==> src/rtl/mult_pkg.sv <==
// Shared definitions for the sequential 8x8 multiplier host-side driver:
// datapath widths, default timeout settings and the driver state encoding.
package mult_pkg;

    // Datapath widths of the multiplier interface.
    localparam int OP_W   = 8;
    localparam int PROD_W = 16;

    // Default timeout: cycles allowed from the start pulse until done.
    localparam int DEF_TIMEOUT_CYCLES = 16;
    localparam int DEF_CNT_W          = 8;

    // Driver FSM state encoding. Plain constants keep the encoding stable
    // for older tools and for checkers that bind on the raw state value.
    typedef logic [2:0] drv_state_t;

    localparam drv_state_t ST_IDLE   = 3'd0;
    localparam drv_state_t ST_LAUNCH = 3'd1;
    localparam drv_state_t ST_WAIT   = 3'd2;
    localparam drv_state_t ST_GAP    = 3'd3;
    localparam drv_state_t ST_HOLD   = 3'd4;

    // Value the timeout counter must reach to declare a hung multiplier.
    // The counter starts at zero in the first WAIT cycle, so the last
    // permitted WAIT cycle sees TIMEOUT_CYCLES-1.
    function automatic int timeout_tc(input int timeout_cycles);
        return timeout_cycles - 1;
    endfunction

endpackage : mult_pkg

==> src/rtl/mult_timeout_cnt.sv <==
// Clear/enable counter that saturates at its terminal count. Used by the
// driver to bound how long it waits for done from the multiplier.
module mult_timeout_cnt #(
    parameter int CNT_W    = 8,
    parameter int TC_VALUE = 15
) (
    input  logic clk,
    input  logic reset_a,
    input  logic clr,
    input  logic en,
    output logic tc
);

    localparam logic [CNT_W-1:0] TC_CNT = CNT_W'(TC_VALUE);

    logic [CNT_W-1:0] cnt;

    // Count while enabled; clear has priority; hold at terminal count so the
    // value never wraps back into the legal waiting range.
    always_ff @(posedge clk) begin
        if (reset_a) begin
            cnt <= '0;
        end else if (clr) begin
            cnt <= '0;
        end else if (en && (cnt != TC_CNT)) begin
            cnt <= cnt + 1'b1;
        end
    end

    // Terminal-count flag, valid in the same cycle the count is reached.
    always_comb begin
        tc = (cnt == TC_CNT);
    end

endmodule : mult_timeout_cnt

==> src/rtl/mult_seq_driver.sv <==
// Host-side requester for the sequential 8x8 multiplier. Accepts an operand
// pair, drives it onto the multiplier datapath, issues a one-cycle start
// pulse, waits for done (bounded by a timeout), and returns the product.
//
// Handshakes: a transfer happens on a rising clk edge where valid and ready
// are both 1. op_ready is 1 only in IDLE (no operand buffering). res_valid
// is 1 only in HOLD, and result/res_err stay constant until the transfer.
module mult_seq_driver
    import mult_pkg::*;
#(
    parameter int TIMEOUT_CYCLES = DEF_TIMEOUT_CYCLES,
    parameter int CNT_W          = DEF_CNT_W
) (
    input  logic              clk,
    input  logic              reset_a,
    input  logic              op_valid,
    output logic              op_ready,
    input  logic [OP_W-1:0]   op_a,
    input  logic [OP_W-1:0]   op_b,
    output logic [OP_W-1:0]   dataa,
    output logic [OP_W-1:0]   datab,
    output logic              start,
    input  logic              done,
    input  logic [PROD_W-1:0] product,
    output logic              res_valid,
    input  logic              res_ready,
    output logic [PROD_W-1:0] result,
    output logic              res_err,
    output logic              busy,
    output logic              proto_err
);

    drv_state_t state;
    drv_state_t state_next;

    logic accept;
    logic cnt_clr;
    logic cnt_en;
    logic tc;

    // Timeout counter: cleared in LAUNCH, counts every WAIT cycle.
    mult_timeout_cnt #(
        .CNT_W    (CNT_W),
        .TC_VALUE (timeout_tc(TIMEOUT_CYCLES))
    ) u_timeout_cnt (
        .clk     (clk),
        .reset_a (reset_a),
        .clr     (cnt_clr),
        .en      (cnt_en),
        .tc      (tc)
    );

    // Moore outputs decoded from the registered state, so start can never
    // stay high for two cycles and reset removes it at the next edge.
    always_comb begin
        op_ready  = (state == ST_IDLE);
        start     = (state == ST_LAUNCH);
        res_valid = (state == ST_HOLD);
        busy      = (state != ST_IDLE);
        accept    = op_valid && (state == ST_IDLE);
        cnt_clr   = (state == ST_LAUNCH);
        cnt_en    = (state == ST_WAIT);
    end

    // Next-state logic; done beats timeout when both occur together.
    always_comb begin
        state_next = state;
        case (state)
            ST_IDLE:   if (accept) state_next = ST_LAUNCH;
            ST_LAUNCH: state_next = ST_WAIT;
            ST_WAIT:   if (done || tc) state_next = ST_GAP;
            ST_GAP:    state_next = ST_HOLD;
            ST_HOLD:   if (res_ready) state_next = ST_IDLE;
            default:   state_next = ST_IDLE;
        endcase
    end

    // State register.
    always_ff @(posedge clk) begin
        if (reset_a) begin
            state <= ST_IDLE;
        end else begin
            state <= state_next;
        end
    end

    // Operand registers: loaded only on accept, so they stay stable from
    // LAUNCH until the result has been taken.
    always_ff @(posedge clk) begin
        if (reset_a) begin
            dataa <= '0;
            datab <= '0;
        end else if (accept) begin
            dataa <= op_a;
            datab <= op_b;
        end
    end

    // Result capture at the end of WAIT: product on done, zero with the
    // error flag on timeout.
    always_ff @(posedge clk) begin
        if (reset_a) begin
            result  <= '0;
            res_err <= 1'b0;
        end else if (state == ST_WAIT) begin
            if (done) begin
                result  <= product;
                res_err <= 1'b0;
            end else if (tc) begin
                result  <= '0;
                res_err <= 1'b1;
            end
        end
    end

    // Sticky protocol error: done is only legal while waiting for it.
    always_ff @(posedge clk) begin
        if (reset_a) begin
            proto_err <= 1'b0;
        end else if (done && (state != ST_WAIT)) begin
            proto_err <= 1'b1;
        end
    end

endmodule : mult_seq_driver

==> config.mk <==
export PLATFORM = asap7
export DESIGN_NAME = mult_seq_driver
export DESIGN_NICKNAME = d
export VERILOG_FILES = /design/src/rtl/mult_pkg.sv /design/src/rtl/mult_timeout_cnt.sv /design/src/rtl/mult_seq_driver.sv
export SDC_FILE = /design/constraint.sdc
export NUM_CORES = 1
export LEC_CHECK = 0
export ABC_AREA = 1
export BUFFER_PORTS_ARGS = -buffer_cell BUFx2_ASAP7_75t_R
export CORE_UTILIZATION = 42
export CORNER = WC
export CTS_CLUSTER_SIZE = 30
export DETAILED_ROUTE_END_ITERATION = 12
export PLACE_DENSITY = 0.76
export RECOVER_POWER = 100
export SETUP_SLACK_MARGIN = 5.0
export SYNTH_ARGS = -nofsm -noshare
export SYNTH_HDL_FRONTEND = slang
export SYNTH_HIERARCHICAL = 1
export SYNTH_MINIMUM_KEEP_SIZE = 0
export SYNTH_SLANG_ARGS = --single-unit
==> constraint.sdc <==
# times in ps, capacitances in fF
create_clock -name clk -period 470 [get_ports clk]
set_clock_uncertainty 20 [all_clocks]
set_input_delay 0 -clock clk [delete_from_list [all_inputs] [get_ports clk]]
set_output_delay 0 -clock clk [all_outputs]
set_load 3 [all_outputs]
==> asap7_excerpts/config.mk <==
# Some lines of asap7/config.mk
# A value set with ?= is a default, which the design's own settings replace.
export DONT_USE_CELLS          = *x1p*_ASAP7* *xp*_ASAP7*
export DONT_USE_CELLS          += SDF* ICG*
export IO_PLACER_H             ?= M4
export IO_PLACER_V             ?= M5
export MIN_ROUTING_LAYER       ?= M2
export MIN_CLK_ROUTING_LAYER   ?= M4
export MAX_ROUTING_LAYER       ?= M7
==> asap7_excerpts/tech.lef <==
# Some lines of asap7/lef/asap7_tech_1x_201209.lef
LAYER M2
  TYPE ROUTING ;
  DIRECTION HORIZONTAL ;
  WIDTH 0.018 ;
  PITCH 0.045 0.036 ;
END M2
LAYER M3
  TYPE ROUTING ;
  DIRECTION VERTICAL ;
  PITCH 0.036 ;
  WIDTH 0.018 ;
END M3
LAYER M4
  TYPE ROUTING ;
  DIRECTION HORIZONTAL ;
  PITCH 0.048 ;
  WIDTH 0.024 ;
END M4
LAYER M5
  TYPE ROUTING ;
  DIRECTION VERTICAL ;
  PITCH 0.048 ;
  WIDTH 0.024 ;
END M5
LAYER M6
  TYPE ROUTING ;
  DIRECTION HORIZONTAL ;
  PITCH 0.064 ;
  WIDTH 0.032 ;
END M6
LAYER M7
  TYPE ROUTING ;
  DIRECTION VERTICAL ;
  PITCH 0.064 ;
  WIDTH 0.032 ;
  TYPE ROUTING ;
  DIRECTION VERTICAL ;
END M7
# Some lines of asap7/lef/asap7sc7p5t_28_R_1x_220121a.lef
SITE asap7sc7p5t
  CLASS CORE ;
  SIZE 0.054 BY 0.270 ;
END asap7sc7p5t
==> asap7_excerpts/setRC.tcl <==
# Some lines of asap7/setRC.tcl
# kohm/um and fF/um, for estimates until the routed wires are extracted.
set_layer_rc -layer M2 -resistance 4.62311E-02 -capacitance 1.84542E-01
set_layer_rc -layer M3 -resistance 3.63251E-02 -capacitance 1.53955E-01
set_layer_rc -layer M4 -resistance 2.03083E-02 -capacitance 1.89434E-01
set_layer_rc -layer M5 -resistance 1.93005E-02 -capacitance 1.71593E-01
set_layer_rc -layer M6 -resistance 1.18619E-02 -capacitance 1.76146E-01
set_layer_rc -layer M7 -resistance 1.25311E-02 -capacitance 1.47030E-01
set_wire_rc -signal -resistance 3.23151E-02 -capacitance 1.73323E-01
set_wire_rc -clock -resistance 5.13971E-02 -capacitance 1.44549E-01
==> asap7_excerpts/cells.lib <==
/* An excerpt, not the whole library; the values are those that the flow read. Cells: for some kinds
   of gate, the type with the most instances after synthesis of the first run. It also covers part
   of the worst setup path after synthesis of the first run. Some of that path's arcs have their
   delay table, in full. The other tables are samples, cut to their first index points. All files
   have the units and conditions of the first. Everything else is left out. */
/* asap7/lib/NLDM/asap7sc7p5t_AO_RVT_SS_nldm_211120.lib.gz */
library (asap7sc7p5t_AO_RVT_SS_nldm_211120) {
  delay_model : table_lookup;
  capacitive_load_unit (1,ff);
  leakage_power_unit : "1pW";
  time_unit : "1ps";
  voltage_unit : "1V";
  input_threshold_pct_fall : 50;
  input_threshold_pct_rise : 50;
  nom_temperature : 100;
  nom_voltage : 0.63;
  output_threshold_pct_fall : 50;
  output_threshold_pct_rise : 50;
  slew_lower_threshold_pct_fall : 10;
  slew_lower_threshold_pct_rise : 10;
  slew_upper_threshold_pct_fall : 90;
  slew_upper_threshold_pct_rise : 90;
  operating_conditions (PVT_0P63V_100C) {
    process : 1;
    temperature : 100;
    voltage : 0.63;
  }
  lu_table_template (delay_template_7x7_x1) {
    variable_1 : input_net_transition;
    variable_2 : total_output_net_capacitance;
  }
  cell (AOI21x1_ASAP7_75t_R) {
    area : 0.11664;
    leakage_power () {
      value : 1808.77;
    }
    pin (Y) {
      direction : output;
      function : "(!A1 * !B) + (!A2 * !B)";
      timing () {
        related_pin : "A2";
        timing_sense : negative_unate;
        timing_type : combinational;
        cell_rise (delay_template_7x7_x1) {
          index_1 ("5, 10, 20, 40, 80, 160, 320");
          index_2 ("0.36, 0.72, 1.44, 2.88, 5.76, 11.52, 23.04");
          values ( \
            "12.5109, 14.838, 19.4455, 28.5967, 46.8341, 83.2848, 156.095", \
            "13.9075, 16.2542, 20.8773, 30.0598, 48.3105, 84.7338, 157.555", \
            "16.424, 18.8221, 23.4439, 32.6812, 50.951, 87.3792, 160.26", \
            "19.9613, 22.8421, 28.1972, 37.7186, 55.9967, 92.5412, 165.263", \
            "24.6821, 28.2825, 34.9589, 46.445, 66.3129, 102.806, 175.137", \
            "30.551, 35.4307, 43.721, 58.2718, 82.5245, 122.307, 196.061", \
            "38.846, 44.9548, 55.9164, 74.4732, 104.993, 154.73, 236.706" \
          );
        }
      }
    }
    pin (A1) {
      direction : input;
      capacitance : 1.02945;
      rise_capacitance : 1.02081;
      fall_capacitance : 1.02945;
    }
    pin (A2) {
      direction : input;
      capacitance : 0.885352;
      rise_capacitance : 0.885352;
      fall_capacitance : 0.883103;
    }
    pin (B) {
      direction : input;
      capacitance : 1.06635;
      rise_capacitance : 1.06635;
      fall_capacitance : 1.06424;
    }
  }
}
/* asap7/lib/NLDM/asap7sc7p5t_INVBUF_RVT_SS_nldm_220122.lib.gz */
library (asap7sc7p5t_INVBUF_RVT_SS_nldm_211120) {
  lu_table_template (delay_template_7x7_x1) {
    variable_1 : input_net_transition;
    variable_2 : total_output_net_capacitance;
  }
  cell (BUFx6f_ASAP7_75t_R) {
    area : 0.1458;
    pin (Y) {
      direction : output;
      function : "A";
      timing () {
        related_pin : "A";
        timing_sense : positive_unate;
        timing_type : combinational;
        cell_rise (delay_template_7x7_x1) {
          index_1 ("5, 10, 20, 40, 80, 160, 320");
          index_2 ("2.88, 5.76, 11.52, 23.04, 46.08, 92.16, 184.32");
          values ( \
            "20.5335, 24.3213, 31.0418, 43.7513, 68.6791, 118.332, 217.476", \
            "22.4354, 26.2877, 32.9521, 45.683, 70.6435, 120.283, 219.439", \
            "26.0903, 29.8465, 36.5101, 49.2132, 74.2049, 123.891, 223.056", \
            "32.6793, 36.4116, 43.1712, 55.8653, 80.8319, 130.511, 229.672", \
            "41.9632, 45.89, 52.7456, 65.4894, 90.5078, 140.126, 239.295", \
            "55.0518, 59.2984, 66.3618, 79.146, 104.113, 153.693, 252.871", \
            "72.2747, 77.3622, 84.9622, 97.9026, 122.668, 172.183, 271.924" \
          );
        }
      }
    }
    pin (A) {
      direction : input;
      capacitance : 1.11924;
      rise_capacitance : 1.11924;
      fall_capacitance : 1.11802;
    }
  }
  cell (INVx1_ASAP7_75t_R) {
    area : 0.04374;
    leakage_power () {
      value : 707.158;
    }
    pin (Y) {
      direction : output;
      function : "!A";
    }
    pin (A) {
      direction : input;
      capacitance : 0.578766;
      rise_capacitance : 0.578766;
      fall_capacitance : 0.578112;
    }
  }
}
/* asap7/lib/NLDM/asap7sc7p5t_SEQ_RVT_SS_nldm_220123.lib */
library (asap7sc7p5t_SEQ_RVT_SS_nldm_220123) {
  power_lut_template (passive_power_template_7x1) {
    variable_1 : input_transition_time;
  }
  cell (DFFHQNx1_ASAP7_75t_R) {
    area : 0.2916;
    leakage_power () {
      value : 3148.24;
    }
    pin (QN) {
      direction : output;
      function : "IQN";
    }
    pin (CLK) {
      direction : input;
      capacitance : 0.446638;
      rise_capacitance : 0.446567;
      fall_capacitance : 0.446638;
      internal_power () {
        when : "(!D * !QN)";
        fall_power (passive_power_template_7x1) {
          index_1 ("5, 10, 20");
          values ( \
            "0.451302, 0.449199, 0.445102" \
          );
        }
      }
    }
    pin (D) {
      direction : input;
      capacitance : 0.524726;
      rise_capacitance : 0.524726;
      fall_capacitance : 0.518657;
    }
    ff (IQN,IQNN) {
      clocked_on : "CLK";
      next_state : "!D";
    }
  }
}
/* asap7/lib/NLDM/asap7sc7p5t_SIMPLE_RVT_SS_nldm_211120.lib.gz */
library (asap7sc7p5t_SIMPLE_RVT_SS_nldm_211120) {
  lu_table_template (delay_template_7x7_x1) {
    variable_1 : input_net_transition;
    variable_2 : total_output_net_capacitance;
  }
  cell (NAND2x1_ASAP7_75t_R) {
    area : 0.08748;
    leakage_power () {
      value : 1019.9;
    }
    pin (Y) {
      direction : output;
      function : "(!A) + (!B)";
    }
    pin (A) {
      direction : input;
      capacitance : 0.924899;
      rise_capacitance : 0.924899;
      fall_capacitance : 0.89242;
    }
    pin (B) {
      direction : input;
      capacitance : 0.924444;
      rise_capacitance : 0.924352;
      fall_capacitance : 0.924444;
    }
  }
  cell (NOR2x1_ASAP7_75t_R) {
    area : 0.08748;
    pin (Y) {
      direction : output;
      function : "(!A * !B)";
      timing () {
        related_pin : "B";
        timing_sense : negative_unate;
        timing_type : combinational;
        cell_rise (delay_template_7x7_x1) {
          index_1 ("5, 10, 20, 40, 80, 160, 320");
          index_2 ("0.72, 1.44, 2.88, 5.76, 11.52, 23.04, 46.08");
          values ( \
            "12.1889, 16.9342, 26.1668, 44.5129, 81.1016, 154.208, 300.317", \
            "13.4956, 18.2622, 27.5688, 45.9378, 82.7083, 155.675, 301.895", \
            "16.5138, 21.2471, 30.6211, 48.9933, 85.4895, 158.619, 304.702", \
            "20.4932, 26.8619, 36.9603, 55.316, 91.9271, 164.929, 310.919", \
            "25.4163, 33.7926, 47.462, 68.3238, 104.858, 177.894, 323.032", \
            "30.898, 42.3245, 60.5409, 88.2329, 130.883, 203.894, 349.498", \
            "36.5327, 51.5052, 75.9461, 112.316, 169.817, 256.109, 400.973" \
          );
        }
      }
    }
    pin (A) {
      direction : input;
      capacitance : 0.940205;
      rise_capacitance : 0.913092;
      fall_capacitance : 0.940205;
    }
    pin (B) {
      direction : input;
      capacitance : 0.955654;
      rise_capacitance : 0.955654;
      fall_capacitance : 0.953931;
    }
  }
}
The excerpt's cells in the synthesized netlist of the first run
- instances and area (cell ; number ; total area (µm²)):
    INVx1 ; 46 ; 2.012
    DFFHQNx1 ; 45 ; 13.122
    NAND2x1 ; 37 ; 3.237
    AOI21x1 ; 36 ; 4.199
    NOR2x1 ; 8 ; 0.700
    BUFx6f ; 2 ; 0.292
    other types (19) ; 69 ; 8.967
    all cells ; 243 ; 32.528

Worst setup path after synthesis of the first run, arc by arc
No wires, ideal clock.
- path type: register to register
- launch clock arrival: 0.0 ps
- arcs (cell ; arc ; edge in and out ; input slew (ps) ; fanout ; load capacitance (fF) ; arc delay (ps) ; arrival at the output (ps)):
    DFFHQNx1 ; CLK->QN ; rise->rise ; 0.0 ; 4 ; 4.28 ; 97.5 ; 97.5
    NOR2x2 ; A->Y ; rise->fall ; 77.5 ; 6 ; 6.49 ; 50.3 ; 147.8
    NAND2x2 ; A->Y ; fall->rise ; 53.3 ; 4 ; 3.84 ; 39.7 ; 187.5
    NOR2x1 ; A->Y ; rise->fall ; 46.3 ; 1 ; 0.95 ; 26.7 ; 214.2
    NOR2x1 ; B->Y ; fall->rise ; 25.4 ; 2 ; 1.47 ; 23.0 ; 237.2
    OR3x1 ; A->Y ; rise->rise ; 30.7 ; 1 ; 0.59 ; 26.5 ; 263.6
    BUFx3 ; A->Y ; rise->rise ; 15.7 ; 8 ; 7.42 ; 39.6 ; 303.2
    BUFx6f ; A->Y ; rise->rise ; 41.1 ; 10 ; 9.24 ; 40.8 ; 344.0
    NAND2x1 ; B->Y ; rise->fall ; 28.5 ; 1 ; 0.88 ; 16.3 ; 360.3
    AOI21x1 ; A2->Y ; fall->rise ; 19.9 ; 1 ; 0.52 ; 17.5 ; 377.8
- arrival time: 377.8 ps
- required time: 420.1 ps
- slack: 42.3 ps

==> impl_metrics.csv, run 1 <==
group,metric,value,unit
synth,synth_ff_type,"DFFHQNx1",
setup_path,crit_fanout,15,
global_route,grt-ovfl-total,0,
clock_tree,ctsResizeCount,0,
global_route,grt_usage,7.57,%
sta,hold_violations,0,
placement,pre_cts_ws,59.0,ps
sta,fmax,2.23,GHz
clock_tree,cts_tree,"built",
drt,drc,0,
floorplan,fp-row-count,32,
synth,syn_nets,280,
synth,yosysMostFrequentCell,"INVx1",
placement,portBuffers,74,
clock_tree,cts-htree-levels,2,
clock_tree,clkTransAtPathRegs,61,ps
synth,ys_types,25,
drt,viasPerCell,5.23,
power_and_ir_drop,powerDensity,4810,nW/um2
synth,synth-seq-cells,45,
setup_path,cp.required,515,ps
setup_path,cp-start-kind,"register",
layout,drive_gt1_share,55.3,%
drt,routedWlPerCell,1.40,um
power_and_ir_drop,p_leak,643,nW
clock_tree,ctsLongestPathBuffers,2,
setup_path,path_class,"register to register",
setup_path,end_kind,"register",
synth,yosys.area.top_type,"DFFHQNx1",
synth,synth_area,32.5,um2
layout,final_nets,504,
synth,ys_seq_area_share,40.3,%
synth,ys_warn_count,33,
sta,period_needed,448,ps
sta,tns,0,ps
global_route,grt_pass1_vias,2649,
placement,dpl.hpwl,450,um
floorplan,core_area,75.6,um2
sta,timing.final.ws_setup,21.8,ps
floorplan,ios,75,
sta,slew_headroom,58.7,%
layout,fin_cells,532,
drt,drt_pass1_iterations,4,
synth,synth.area.top_cells,"DFFHQNx1 40%, AOI21x1 13%, NAND2x1 10%",
global_route,grt_pass1_wl,1.13,mm
synth,synth_area_per_cell,0.134,um2
synth,synthTopCellsByCount,"46 x INVx1, 45 x DFFHQNx1, 37 x NAND2x1",
power_and_ir_drop,ir_drop,1.79,mV
status,run_status,"finished clean",
sta,maxSlewViolCount,0,
setup_path,worstPathArrival,493,ps
global_route,grt_max_degree,19,
sta,setup_viol,0,
layout,num_antenna_cells,0,
layout,area_growth,54.4,%
drt,drt_wl_total,744,um
floorplan,die_area,117,um2
drt,vias,2785,
layout,nFillCells,414,
synth,synthArstFlopShare,0,%
placement,dp.cells,380,
clock_tree,clk_latency,84,ps
clock_tree,cts_num_sinks,45,
floorplan,die_x,10.8,um
clock_tree,clockRootBuffer,"BUFx2",
synth,syn-instance-count,243,
sta,worst_pin_slew,132,ps
sta,fin_crit_sh,95.4,%
clock_tree,cts_buffers,5,
synth,synth_top_cell_area_share,40.3,%
placement,place_congestion,0.496,
floorplan,start_util,43.0,%
drt,drt-initial-drc-count,33,
floorplan,die_y,10.8,um
sta,grt_setup_unrepaired,"no",
worst_hold_path,hold_class,"input port to register",
drt,drtAntennaViolNets,0,
run,drv_cap,0,
[registers in the layout (all words and copies together) (netlist names)]
register and cells:
result 16, state 3, u_timeout_cnt/cnt 8, proto_err 1
dataa 8, datab 8, res_err 1
[layer usage]
layer  vias up  part of all wire, %  routed length (um)  global-route usage [%]
M2        1425                   34                 254                    13.9
M3         112                   54                 404                    17.1
M1        1201                    -                   -                       -
M6           0                    0                   0                       0
M5           0                  5.1                  38                    2.59
M4          47                  6.2                  46                    2.99
M7           -                    0                   0                       0
[critical path, cell delays in order (launching register included)]
cell,delay [ps]
DFFHQNx1,112
NAND2x2,49
NOR2x2,32
NAND2x2,44
BUFx4f,61
OAI21x1,22
BUFx2,37
AOI21x1,19
BUFx2,30
[through the flow]
step	power, W	cell area, um2	utilization [%]	hold WS [ps]
after floorplan	0.000160	32.5	-	-10.4
after global placement	0.000174	39.1	51.7	19.6
after detailed placement	0.000175	39.1	51.7	20.6
after CTS	0.000237	47.2	62.5	-79.5
after global routing	0.000249	50.2	66.5	5.43
final	0.000242	50.2	66.5	10.1
[area by class of cell]
cell class                      count  area (um2)  area share [%]
Tap cell                           64        1.87            3.72
Inverter                           48        2.14            4.27
Sequential cell                    45        13.1            26.1
Multi-Input combinational cell    140        15.7            31.2
Clock inverter                      1       0.102           0.203
Clock buffer                        7       0.685            1.36
Timing Repair Buffer              227        16.7            33.1
[cells in the final DEF, fill, tap and decap left out, types with 3 or more instances in the layout]
cell,n
BUFx2,229
INVx1,46
DFFHQNx1,45
NAND2x1,37
AOI21x1,36
OAI21x1,23
NOR2x1,10
NOR2x2,6
NAND2x2,5
OA21x2,5
AND2x4,3
NOR3x1,3
AOI211x1,3
[power breakdown]
part / switching, W / internal (W)
Clock: 0.0000301 / 0.0000198
Combinational: 0.0000450 / 0.0000392
Sequential: 0.00000540 / 0.000101
Total: 0.0000806 / 0.000160
[worst paths after layout]
kind / startpoint / slack, ps / to / cells after the start
worst max register to register: state[0] / 22 / dataa[6] / 8
worst min register to register: res_err / 71 / res_err / 1
worst min-delay path: done / 10 / proto_err / 5
worst max-delay path: state[0] / 22 / dataa[6] / 8
[cell families (layout without fill, tap and decap cells)]
kind of cell	after synthesis	after routing	synth area share [%]
flip-flops	45	45	40.3
buffers and inverters	58	283	11.2
AO/OA/AOI/OAI	69	69	25.3
AND/OR/NAND/NOR	71	71	23.2
[what timing repair did]
| item | in CTS | in global routing |
|---|---|---|
| hold buffers | 101 | 41 |
| setup endpoints to repair | 0 | 6 |
| setup buffers | 0 | 2 |
| hold endpoints to repair | 39 | 18 |
Power figures use the tool's default switching activity.
==> run 2: changes to the inputs <==
--- a/config.mk
+++ b/config.mk
@@ -11,11 +11,9 @@
 export CORNER = WC
 export CTS_CLUSTER_SIZE = 30
 export DETAILED_ROUTE_END_ITERATION = 12
-export PLACE_DENSITY = 0.76
+export PLACE_DENSITY = 0.75
 export RECOVER_POWER = 100
 export SETUP_SLACK_MARGIN = 5.0
 export SYNTH_ARGS = -nofsm -noshare
 export SYNTH_HDL_FRONTEND = slang
-export SYNTH_HIERARCHICAL = 1
-export SYNTH_MINIMUM_KEEP_SIZE = 0
 export SYNTH_SLANG_ARGS = --single-unit
==> constraint.sdc (replaced) <==
# times in ps, capacitances in fF
create_clock -name clk -period 478 [get_ports clk]
set_clock_uncertainty 20 [all_clocks]
set_input_delay 0 -clock clk [delete_from_list [all_inputs] [get_ports clk]]
set_output_delay 0 -clock clk [all_outputs]
set_load 3 [all_outputs]
==> run 2 against run 1 <==
- global-route usage shrank 0.14 points
- power down 5.9%
- utilization shrank 3.3 points
- area after synthesis is 3.0% higher
- sequential cell count is the same
- die area grew 2.5%
- critical path type unchanged
- critical endpoint is now result[6]
==> impl_metrics.csv, run 2 <==
group,metric,value,unit
clock_tree,cts_buffers,5,
sta,whs,5.13,ps
placement,pre_cts_ws,68.4,ps
layout,largest-register,"result",
layout,nFillCells,395,
drt,routedWlPerCell,1.38,um
clock_tree,clockRootBuffer,"BUFx2",
global_route,grt_pass1_vias,2816,
synth,yosys.area.top_type,"DFFHQNx1",
clock_tree,cts_tree,"built",
setup_path,worstRegToRegCells,7,
drt,drtAntennaViolNets,0,
drt,wl_m4,54,um
drt,drt_pass1_iterations,2,
synth,synthTopCellsByCount,"56 x INVx1, 45 x DFFHQNx1, 25 x AOI21x1",
sta,fmax,2.23,GHz
layout,drive_gt1_share,53.0,%
sta,period_needed,449,ps
layout,fin_area,48.3,um2
placement,place_congestion,0.518,
setup_path,rrSetupSlack,29,ps
synth,synth_top_cell_area_share,39.1,%
drt,viasPerCell,5.61,
global_route,grt_usage,7.44,%
placement,portBuffers,74,
layout,largest_reg_flops,16,
drt,drt-initial-drc-count,22,
setup_path,cp.required,523,ps
placement,dpl.hpwl,464,um
drt,drt_wl_total,722,um
layout,seq_area,13.1,um2
sta,timing.final.ws_setup,28.9,ps
floorplan,die_area,120,um2
setup_path,worstSetupStartpoint,"state[0]",
sta,tns,0,ps
synth,synth_area_per_cell,0.121,um2
clock_tree,ctsLongestPathBuffers,2,
sta,setup_viol,0,
run,drv_cap,0,
setup_path,worstPathArrival,494,ps
synth,synth-seq-cells,45,
synth,yosysMostFrequentCell,"INVx1",
layout,final_common_cell,"BUFx2",
power_and_ir_drop,ir_drop,1.82,mV
layout,final_nets,496,
status,run_status,"finished clean",
setup_path,cp-start-kind,"register",
setup_path,setup.worst_path.end,"result[6]",
drt,drc,0,
worst_hold_path,hold_class,"input port to register",
power_and_ir_drop,p_leak,609,nW
synth,synthArstFlopShare,0,%
layout,area_growth,44.1,%
setup_path,path_class,"register to register",
floorplan,core_area,76.5,um2
synth,ys_types,27,
placement,place_area,39.0,um2
floorplan,fp-row-count,32,
floorplan,die_x,10.9,um
setup_path,timing.rr.start,"state[0]",
layout,multiInputGateArea,14.8,um2
setup_path,reg2reg_to,"result[6]",
floorplan,die_y,10.9,um
power_and_ir_drop,powerDensity,4710,nW/um2
synth,synth_area,33.5,um2
setup_path,end_kind,"register",
sta,fin_crit_sh,94.0,%
sta,maxSlewViolCount,0,
drt,m2_length,270,um
clock_tree,cts-htree-levels,2,
sta,grt_setup_unrepaired,"no",
floorplan,ios,75,
global_route,grt-ovfl-total,0,
clock_tree,cts_num_sinks,45,
global_route,grt_max_degree,33,
drt,wl_m3,351,um
clock_tree,clk_latency,83,ps
layout,num_antenna_cells,0,
floorplan,start_util,43.8,%
sta,slew_headroom,42.5,%
synth,synth.area.top_cells,"DFFHQNx1 39%, AOI21x1 8.7%, INVx1 7.3%",
synth,ys_seq_area_share,39.1,%
setup_path,crit_fanout,22,
clock_tree,clkTransAtPathRegs,64,ps
sta,worst_pin_slew,184,ps
layout,final_cell_mix,"205 x BUFx2, 67 x INVx1, 45 x DFFHQNx1",
synth,syn-instance-count,278,
sta,hold_violations,0,
synth,ys_warn_count,1,
global_route,grt_pass1_wl,1.19,mm
drt,vias,2940,
synth,synth_ff_type,"DFFHQNx1",
synth,syn_nets,315,
[run 2: cell count changes in the layout (fill, tap and decap cells not counted), moves of 3 or more]
cell     change
OAI21x1      -5
OR3x1       +15
XOR2x2       +4
AND2x4       -3
OA211x2     +16
NOR2x2       -3
NAND2x1     -12
BUFx2       -24
NAND2x2      -3
AO21x1       +3
AOI21x1     -11
INVx1       +21
NOR2x1       -3
[run 2: layout make-up]
cell class,count,share of cell area (%)
multi-input combinational,136,30.6
sequential,45,27.2
clock buffer,7,1.15
inverter,69,6.31
tap,64,3.86
timing repair buffer,202,30.8
clock inverter,1,0.151
[run 2: how the worst min path moves through the flow]
stage                startpoint    endpoint  slack [ps]  depth (start not counted)
floorplan                  done     res_err        -0.6                          2
global placement    product[14]  result[14]          35                          4
detailed placement      op_b[5]    datab[5]          36                          2
CTS                 product[12]  result[12]         -63                          4
global route          res_ready    state[2]           1                          6
finish                res_ready    state[2]           5                          6
[run 2: critical path: stages, from the launching register on]
cell and delay [ps]:
DFFHQNx1 112, NAND2x1 43, NOR2x2 35, INVx1 32, BUFx3 66, OR3x1 62
AOI21x1 19, BUFx2 36
[run 2: power by group]
group | internal, W | leakage [nW] | switching [W]
logic | 0.0000381 | 482 | 0.0000417
clock network | 0.0000137 | 8.60 | 0.0000282
registers | 0.0000997 | 119 | 0.00000532
[run 2: timing repair]
| item | in CTS | in global routing |
|---|---|---|
| endpoints found under the hold margin | 36 | 18 |
| setup buffers | 0 | 0 |
| hold buffers | 103 | 20 |
| gates resized for setup | 0 | 0 |
[run 2: cells by family (layout without fill, tap and decap cells)]
logic type | Yosys count | after routing | synth area share [%]
AO/OA/AOI/OAI | 69 | 69 | 24.4
XOR/XNOR | 4 | 4 | 1.91
buffers and inverters | 97 | 279 | 16.4
flip-flops | 45 | 45 | 39.1
AND/OR/NAND/NOR | 63 | 63 | 18.2
[run 2: stage by stage]
stage	std cells	power, W	util [%]
CTS	504	0.000226	61.6
finish	524	0.000227	63.1
global placement	393	0.000173	51.0
floorplan	278	0.000162	-
detailed placement	393	0.000173	51.0
global route	524	0.000235	63.1
[run 2: per-layer routing]
layer | share of wire, % | up-vias | track usage, %
M1 | - | 1212 | -
M2 | 37 | 1516 | 15.8
M3 | 49 | 163 | 14.4
M4 | 7.5 | 49 | 2.43
M5 | 6.5 | 0 | 3.73
M6 | 0 | 0 | 0
M7 | 0 | - | 0
==> run 3: changes to the inputs <==
--- a/config.mk
+++ b/config.mk
@@ -9,8 +9,10 @@
 export BUFFER_PORTS_ARGS = -buffer_cell BUFx2_ASAP7_75t_R
 export CORE_UTILIZATION = 42
 export CORNER = WC
+export CTS_BUF_LIST = BUFx4_ASAP7_75t_R
 export CTS_CLUSTER_SIZE = 30
 export DETAILED_ROUTE_END_ITERATION = 12
+export MAX_ROUTING_LAYER = M5
 export PLACE_DENSITY = 0.75
 export RECOVER_POWER = 100
 export SETUP_SLACK_MARGIN = 5.0
==> run 3 against run 2 <==
- the flow now finishes with violations (hold timing)
- sequential share of layout area is 0.17 points higher
- fmax is 0.32% higher
- largest power group unchanged
- via count is 3.2% lower
- cell count is 0.95% lower
- combinational power is 1% lower
- design area is 0.63% lower
- die area stayed put
- utilization is 0.40 points lower
- highest routed layer unchanged
==> impl_metrics.csv, run 3 (synthesis gave the netlist of run 2 again) <==
group,metric,value,unit
status,run_status,"finished, violations left",
status,violations,"hold timing",
layout,utilization,62.7,%
layout,nFillCells,385,
clock_tree,cts-htree-levels,2,
clock_tree,ctsLongestPathBuffers,2,
setup_path,crit_family,"simple AND/OR/NAND/NOR gates",
global_route,grt_usage,10.1,%
sta,fin_crit_sh,93.7,%
drt,routedWlPerCell,1.45,um
power_and_ir_drop,intPower,0.000156,W
floorplan,die_y,10.9,um
sta,maxSlewViolCount,0,
setup_path,crit_buf_inv,3,
layout,final_common_cell,"BUFx2",
sta,setup_viol,0,
setup_path,worstRegToRegCells,7,
layout,final_nets,491,
sta,hold_violations,13,
power_and_ir_drop,clockPowerShare,20.7,%
setup_path,path_class,"register to register",
power_and_ir_drop,power.switching,0.0000758,W
floorplan,die_area,120,um2
setup_path,reg2reg_to,"result[6]",
sta,tns,0,ps
drt,drt_wl_total,752,um
global_route,grt_pass1_vias,2818,
power_and_ir_drop,powerDensity,4840,nW/um2
setup_path,cp.required,523,ps
sta,whs,-4.88,ps
drt,drc,0,
floorplan,die_x,10.9,um
setup_path,timing.rr.start,"state[0]",
placement,place_congestion,0.522,
drt,drtAntennaViolNets,0,
clock_tree,ctsResizeCount,0,
power_and_ir_drop,p_leak,607,nW
run,drv_cap,0,
setup_path,worstPathArrival,492,ps
layout,final_cell_mix,"194 x BUFx2, 66 x INVx1, 45 x DFFHQNx1",
floorplan,fp-row-count,32,
sta,grt_setup_unrepaired,"no",
clock_tree,clkTransAtPathRegs,40,ps
layout,largest-register,"result",
sta,slew_headroom,41.3,%
power_and_ir_drop,seqPwrFrac,45.2,%
sta,period_needed,448,ps
global_route,grt_max_degree,33,
clock_tree,postCtsHoldBufs,103,
clock_tree,cts_buffers,5,
worst_hold_path,hold_path_depth,3,
drt,viasPerCell,5.48,
clock_tree,clockRootBuffer,"BUFx4",
drt,vias,2846,
global_route,grt-ovfl-total,0,
setup_path,end_kind,"register",
setup_path,crit_fanout,22,
worst_hold_path,min_from,"reset_a",
floorplan,ios,75,
floorplan,core_area,76.5,um2
power_and_ir_drop,combPwrFrac,34.1,%
layout,num_antenna_cells,0,
power_and_ir_drop,ir_drop,1.74,mV
drt,drt_pass1_iterations,2,
clock_tree,cts_setup_buffers,0,
drt,drt-initial-drc-count,65,
clock_tree,cts_num_sinks,45,
global_route,grt_pass1_wl,1.22,mm
layout,largest_reg_flops,16,
clock_tree,cts_tree,"built",
layout,area_growth,43.2,%
setup_path,critical-path-max-stage-delay,106,ps
power_and_ir_drop,switching_share,32.6,%
setup_path,cp-start-kind,"register",
worst_hold_path,hold_class,"input port to register",
power_and_ir_drop,p_total,0.000232,W
floorplan,start_util,43.8,%
layout,drive_gt1_share,52.5,%
setup_path,rrSetupSlack,30,ps
placement,portBuffers,74,
setup_path,cp_cell_sequence,"NAND2x1, NOR2x1, INVx3, BUFx3, OR3x1, AOI21x1, BUFx2",
sta,worst_pin_slew,188,ps
clock_tree,clk_latency,82,ps
sta,fmax,2.23,GHz
placement,dpl.hpwl,459,um
setup_path,slowest_stage,"DFFHQNx1",
worst_hold_path,min_to,"result[12]",
## run 3: changes by cell type in the layout (fill, tap and decap cells not counted), sizes merged
| cell | previous run | this run |
|---|---|---|
| INV | 70 | 71 |
| BUF | 209 | 203 |
## run 3: worst max-delay path by stage
stage	from	depth (start not counted)	end	slack [ps]
floorplan	u_timeout_cnt.cnt[0]	7	result[0]	85
global placement	state[0]	7	u_timeout_cnt.cnt[3]	77
detailed placement	u_timeout_cnt.cnt[0]	8	state[0]	70
CTS	u_timeout_cnt.cnt[0]	8	result[13]	46
global route	state[0]	7	dataa[2]	12
finish	state[0]	7	result[6]	30
## run 3: final cells by class
| type | instances | area (um2) | share of cell area [%] |
|---|---|---|---|
| Sequential cell | 45 | 13.1 | 27.3 |
| Clock inverter | 2 | 0.131 | 0.273 |
| Timing Repair Buffer | 197 | 14.5 | 30.1 |
| Clock buffer | 6 | 0.612 | 1.28 |
| Multi-Input combinational cell | 136 | 14.7 | 30.7 |
| Tap cell | 64 | 1.87 | 3.89 |
| Inverter | 69 | 3.08 | 6.41 |
## run 3: routing by layer
metal,routed length [um],GRT usage [%]
M3,363,15.3
M6,0,-
M5,58,4.42
M7,0,-
M2,279,15.9
M4,51,2.19
## run 3: power groups by stage
stage / clock network [W] / logic, W / registers (W)
3_3_place_gp: 0 / 0.0000638 / 0.000109
6_report: 0.0000480 / 0.0000793 / 0.000105
3_5_place_dp: 0 / 0.0000640 / 0.000109
5_1_grt: 0.0000504 / 0.0000833 / 0.000105
2_1_floorplan: 0 / 0.0000538 / 0.000109
4_1_cts: 0.0000484 / 0.0000780 / 0.000105
## run 3: through the flow
stage | area (um2) | instances | setup slack, ps
2_1_floorplan | 33.5 | 278 | 84.6
3_3_place_gp | 39.0 | 393 | 76.7
3_5_place_dp | 39.0 | 393 | 69.9
4_1_cts | 47.3 | 504 | 45.5
5_1_grt | 48.0 | 519 | 12.3
6_report | 48.0 | 519 | 30.3
## run 3: tightest hold or removal path, stage by stage
cell	delay [ps]
BUFx2	67
AOI21x1	27
BUFx2	28
